<file path="src/rtl/driver_switch_if.sv">
// rtl/driver_switch_if.sv - CPU word-select bus between the bridge and the switch/key input driver
interface driver_switch_if;
    logic [31:0] DIn;
    logic        WE;
    logic [2:0]  Addr;
    logic [31:0] RD;
    logic        irq;

    modport master (output DIn, WE, Addr, input RD, irq);
    modport slave  (input DIn, WE, Addr, output RD, irq);
endinterface

</file>
<file path="src/rtl/driver_switch.sv">
// rtl/driver_switch.sv - DIP switch / user key input driver: sync, debounce, key-press pending + irq
// Optional switch-change interrupt on pending[8]/ien[8] is built when SW_CHANGE_IRQ_EN is defined.
module driver_switch #(
    parameter int DEB_CYCLES = 200000
) (
    input  logic              clk,
    input  logic              reset,
    input  logic [31:0]       sw_n,
    input  logic [7:0]        key,
    driver_switch_if.slave    bus
);

    localparam int              CNT_W    = $clog2(DEB_CYCLES);
    localparam logic [CNT_W-1:0] CNT_LAST = CNT_W'(DEB_CYCLES - 1);

    logic [CNT_W-1:0] cnt;
    logic             tick;

    logic [39:0] sync_q1;
    logic [39:0] sync_q2;
    logic [39:0] in_sync;
    logic [39:0] samp;
    logic [39:0] stable;
    logic [39:0] diff;

    logic [31:0] stable_sw;
    logic [7:0]  stable_key;
    logic [7:0]  prev_key;
    logic [7:0]  key_rise;
    logic [7:0]  pending_key;
    logic [7:0]  ien_key;
    logic        pend_sw;
    logic        ien_sw;
    logic [8:0]  pending_w;
    logic [8:0]  ien_w;

    logic        wr_pend;
    logic        wr_ien;

    assign tick = (cnt == CNT_LAST);

    always_ff @(posedge clk or negedge reset) begin
        if (!reset) begin
            cnt <= '0;
        end else if (tick) begin
            cnt <= '0;
        end else begin
            cnt <= cnt + 1'b1;
        end
    end

    // Switches are stored raw and inverted after the second flop, so stored 1 = switch on.
    always_ff @(posedge clk or negedge reset) begin
        if (!reset) begin
            sync_q1 <= '0;
            sync_q2 <= '0;
        end else begin
            sync_q1 <= {key, sw_n};
            sync_q2 <= sync_q1;
        end
    end

    assign in_sync = {sync_q2[39:32], ~sync_q2[31:0]};
    assign diff    = in_sync ^ samp;

    // A bit qualifies only when it reads the same on two consecutive ticks.
    always_ff @(posedge clk or negedge reset) begin
        if (!reset) begin
            samp   <= '0;
            stable <= '0;
        end else if (tick) begin
            samp   <= in_sync;
            stable <= (stable & diff) | (in_sync & ~diff);
        end
    end

    assign stable_sw  = stable[31:0];
    assign stable_key = stable[39:32];
    assign key_rise   = stable_key & ~prev_key;

    assign wr_pend = bus.WE && (bus.Addr == 3'd2);
    assign wr_ien  = bus.WE && (bus.Addr == 3'd3);

    // The set term is OR-ed after the W1C mask, so a same-cycle press survives the clear.
    always_ff @(posedge clk or negedge reset) begin
        if (!reset) begin
            prev_key    <= '0;
            pending_key <= '0;
            ien_key     <= '0;
        end else begin
            prev_key    <= stable_key;
            pending_key <= (pending_key & ~(wr_pend ? bus.DIn[7:0] : 8'h00)) | key_rise;
            if (wr_ien) begin
                ien_key <= bus.DIn[7:0];
            end
        end
    end

`ifdef SW_CHANGE_IRQ_EN
    logic [31:0] prev_sw;
    logic        sw_change;
    logic [22:0] unused_din;

    assign sw_change  = |(stable_sw ^ prev_sw);
    assign unused_din = bus.DIn[31:9];

    always_ff @(posedge clk or negedge reset) begin
        if (!reset) begin
            prev_sw <= '0;
            pend_sw <= 1'b0;
            ien_sw  <= 1'b0;
        end else begin
            prev_sw <= stable_sw;
            pend_sw <= (pend_sw & ~(wr_pend & bus.DIn[8])) | sw_change;
            if (wr_ien) begin
                ien_sw <= bus.DIn[8];
            end
        end
    end
`else
    logic [23:0] unused_din;

    assign unused_din = bus.DIn[31:8];
    assign pend_sw    = 1'b0;
    assign ien_sw     = 1'b0;
`endif

    assign pending_w = {pend_sw, pending_key};
    assign ien_w     = {ien_sw, ien_key};

    always_comb begin
        bus.RD = 32'h0;
        case (bus.Addr)
            3'd0:    bus.RD = stable_sw;
            3'd1:    bus.RD = {24'h0, stable_key};
            3'd2:    bus.RD = {23'h0, pending_w};
            3'd3:    bus.RD = {23'h0, ien_w};
            default: bus.RD = 32'h0;
        endcase
    end

    assign bus.irq = |(pending_w & ien_w);

endmodule

</file>
<file path="src/flat_wrapper.sv">
// flat-port wrapper written by rule: the top's interface ports become plain ports
module driver_switch_flat 
#(
    parameter int DEB_CYCLES = 200000
)
  (clk, reset, sw_n, key, bus_DIn, bus_WE, bus_Addr, bus_RD, bus_irq);
  driver_switch_if bus_i ();
  input  logic clk;
  input  logic reset;
  input  logic [31:0] sw_n;
  input  logic [7:0] key;
  input wire logic [$bits(bus_i.DIn)-1:0] bus_DIn;
  input wire logic [$bits(bus_i.WE)-1:0] bus_WE;
  input wire logic [$bits(bus_i.Addr)-1:0] bus_Addr;
  output wire logic [$bits(bus_i.RD)-1:0] bus_RD;
  output wire logic [$bits(bus_i.irq)-1:0] bus_irq;
  assign bus_i.DIn = bus_DIn;
  assign bus_i.WE = bus_WE;
  assign bus_i.Addr = bus_Addr;
  assign bus_RD = bus_i.RD;
  assign bus_irq = bus_i.irq;
  driver_switch #(.DEB_CYCLES(DEB_CYCLES)) u_core (.clk(clk), .reset(reset), .sw_n(sw_n), .key(key), .bus(bus_i));
endmodule
</file>
<file path="config.mk">
export PLATFORM = asap7
export DESIGN_NAME = driver_switch_flat
export DESIGN_NICKNAME = d
export VERILOG_FILES = /design/src/rtl/driver_switch_if.sv /design/src/rtl/driver_switch.sv /design/src/flat_wrapper.sv
export SDC_FILE = /design/constraint.sdc
export NUM_CORES = 1
export LEC_CHECK = 0
export BUFFER_PORTS_ARGS = -buffer_cell BUFx2_ASAP7_75t_R
export CORE_MARGIN = 1.2
export CORE_UTILIZATION = 50
export CORNER = BC
export DETAILED_ROUTE_END_ITERATION = 12
export GPL_TIMING_DRIVEN = 1
export HOLD_SLACK_MARGIN = 6.0
export PLACE_DENSITY_LB_ADDON = 0.3
export SYNTH_ARGS = -nofsm -noshare
export SYNTH_HDL_FRONTEND = slang
export SYNTH_SLANG_ARGS = --single-unit
</file>
<file path="constraint.sdc">
# times in ps, capacitances in fF
create_clock -name clk -period 240 [get_ports clk]
set_input_delay 36 -clock clk [delete_from_list [all_inputs] [get_ports clk]]
set_output_delay 36 -clock clk [all_outputs]
set_load 2 [all_outputs]
</file>
==> flow_summary_export.csv <==
group,metric,value,unit
sta,tightest_slew,103,ps
yosys,synth_largest_area_cell,"DFFASRHQNx1",
clocking,post_cts_resized,0,
die,die_w,18.1,µm
finish,finalNonFillerCells,1332,
routing,wl_per_cell,1.83,µm
global_routing,grt_overflow,0,
flow_run,maxCapViolations,0,
setup_path,cp-start-kind,"flip-flop",
global_routing,grt_max_degree,52,
sta,rsz0062_at_grt,"false",
clocking,cts_setup_buffers,0,
power,combPwrFrac,0.110,
finish,nNetsFinal,1286,
yosys,ys_seq_area_frac,0.625,
yosys,yosysWarnings,1,
clocking,clk_pin_slew,12,ps
global_routing,grt_usage,0.0911,
die,die_area,326,µm²
power,power_frac_clock,0.464,
power,switchingPower,0.590,mW
sta,max_freq,4280,MHz
clocking,clk_path_buf_depth,3,
clocking,cts_tree,"done",
finish,area_delta_synth_final,30.3,%
sta,min_period,234,ps
die,fp-row-count,57,
sta,final.period_utilization,0.973,
sta,fin_tns_setup,0,ps
sta,slew_violations,0,
power,swShare,0.269,
routing,antenna_left,0,
yosys,ys.flop_type,"DFFASRHQNx1",
yosys,synthDistinctLibCells,31,
setup_path,critPathCaptureType,"flip-flop",
power,ir_worst_vdd,6530,µV
clocking,cts.sinks,202,
yosys,syn_area_per_cell,0.169,µm²
global_routing,grtUsagem3,0.198,
die,initial_core_util,0.510,
finish,multi_input_area,36.7,µm²
setup_path,arrival,296,ps
global_routing,gr-usage-m2,0.207,
routing,drc,0,
sta,setup_viol,0,
routing,wl,2430,µm
clocking,cts_buffers,24,
setup_path,crit_required,302,ps
global_routing,grt_pass1_vias,8281,
power,power_density,13700,nW/µm²
status,status,"finished, final reports clean",
min_path,hold_path.class,"input port to flip-flop",
die,ios,111,
sta,holdWs,8.50,ps
place,gp_congestion,0.534,
sta,fin_skew,5.83,ps
power,p_leak,70.6,nW
place,dpl.cell_count,1107,
global_routing,grt_use_m4,0.0186,
power,seq_power_share,0.426,
global_routing,grt_pass1_wl,3980,µm
yosys,ys_top_cells_by_area,"DFFASRHQNx1, AO21x1, INVx1",
yosys,synthArstFlopShare,1.00,
die,die_y,18.1,µm
power,intPower,1.60,mW
place,port_buffers,86,
yosys,ys_seq_elements,202,
place,dpl-instance-area,140,µm²
routing,via_per_inst,6.54,
setup_path,crit_type,"flip-flop to flip-flop",
yosys,syn_area,123,µm²
die,placeableCoreArea,240,µm²
place,dp_hpwl,1500,µm
finish,n_antenna_cell,0,
finish,stdcell_area,160,µm²
routing,dr.pass1.iters,4,
finish,regArea,76.6,µm²
setup_path,crit_fanout,41,
sta,hold_viol,0,
routing,via_count,8710,
clocking,clock_latency,71,ps
yosys,synth.top_cell.area_share,0.625,
finish,nFillCells,1148,
routing,drtIter0Drc,183,
clocking,cts-root-buf,"BUFx4",
finish,final_layout_size_suffix_gt1_frac,0.334,
clocking,cts_htree_levels,1,
sta,slew_headroom,0.678,
yosys,syn_inst,723,
global_routing,top_usage_layer,"M2",
layout by cell type, fill, tap and decap left out, types with 8 or more instances in the layout:
master         n
INVx1        130
AND4x1        40
TIEHIx1      202
BUFx8         27
AO21x1        76
BUFx3         19
OR3x1          9
OAI22x1       13
BUFx2        279
OR4x1         10
OAI21x1       10
AOI21x1       16
AOI211x1       8
BUFx6f         8
AND5x1         8
OA211x2       33
NOR2x1        33
OR2x2          8
OA21x2        15
OR5x1         34
DFFASRHQNx1  202
cells in the mapped netlist, drive strengths merged (2+ instances only):
| library cell | n |
|---|---|
| OA21 | 15 |
| OR2 | 8 |
| AO21 | 78 |
| AO22 | 2 |
| AND2 | 2 |
| AND5 | 8 |
| NAND2 | 5 |
| AND4 | 40 |
| DFFASRHQN | 202 |
| OA211 | 33 |
| BUF | 44 |
| INV | 130 |
| OAI21 | 10 |
| NOR2 | 33 |
| NOR3 | 2 |
| AOI21 | 16 |
| OR4 | 10 |
| AO221 | 4 |
| OR3 | 10 |
| XOR2 | 7 |
| OAI22 | 13 |
| OR5 | 34 |
| AOI211 | 8 |
| AND3 | 7 |
cells by family (layout without fill, tap and decap cells):
kind of cell / Yosys count / count (layout) / share of synthesized area
XOR/XNOR: 8 / 8 / 0.0105
AND/OR/NAND/NOR: 159 / 159 / 0.131
flip-flops: 202 / 202 / 0.625
AO/OA/AOI/OAI: 179 / 179 / 0.158
other: 1 / 202 / 0.000357
buffers and inverters: 174 / 468 / 0.0751
repair_timing:
| action | 4_1_cts | 5_1_grt |
|---|---|---|
| hold buffers | 188 | 1 |
| endpoints found under the setup margin | 0 | 0 |
| endpoints found under the hold margin | 86 | 1 |
registers in the layout, indices dropped and copies added, names as in the netlist:
name / cells
u_core.samp: 40
u_core.stable: 40
u_core.sync_q1: 40
u_core.sync_q2: 40
u_core.cnt: 18
u_core.ien_key: 8
u_core.pending_key: 8
u_core.prev_key: 8
power groups by stage:
stage	combinational [mW]	clock, mW	sequential, mW
floorplan	0.101	0	0.946
global placement	0.163	0	0.951
detailed placement	0.164	0	0.951
CTS	0.238	1.02	0.933
global route	0.256	1.07	0.936
finish	0.242	1.02	0.934
final cells by class:
cell class,instances,share of cell area
clock buffer,36,0.0352
sequential,202,0.480
inverter,130,0.0356
tie,202,0.0553
timing repair buffer,302,0.143
multi-input combinational,346,0.230
tap,114,0.0208
through the flow:
step,utilization,power [mW],setup WS [ps]
6_report,0.665,2.19,6.45
2_1_floorplan,-,1.05,12.3
5_1_grt,0.665,2.26,4.74
3_5_place_dp,0.584,1.12,17.9
3_3_place_gp,0.584,1.11,20.2
4_1_cts,0.664,2.19,13.3
critical path, cell delays in order (launching register included):
cell         delay, ps
DFFASRHQNx1         48
OR5x1               38
OR3x2               39
OR3x1               30
BUFx6f              26
AO21x2              28
path summary, 6_finish.rpt:
kind | from | depth (start not counted) | slack (ps) | to
worst min register to register | u_core.sync_q1[36] | 1 | 29 | u_core.sync_q2[36]
worst min-delay path | bus_DIn[4] | 5 | 9 | u_core.pending_key[4]
worst max-delay path | u_core.cnt[2] | 5 | 6 | u_core.samp[30]
max in group asynchronous | reset | 4 | 185 | u_core.pending_key[5]
worst max register to register | u_core.cnt[2] | 5 | 6 | u_core.samp[30]
min in group asynchronous | reset | 4 | 9 | u_core.samp[14]
per-layer routing:
metal	up-vias	routed length (µm)
M2	4827	831
M1	3258	-
M7	-	0
M6	0	0
M4	83	246
M3	542	1270
M5	0	82
No activity file was read; power rests on OpenSTA's default activity.
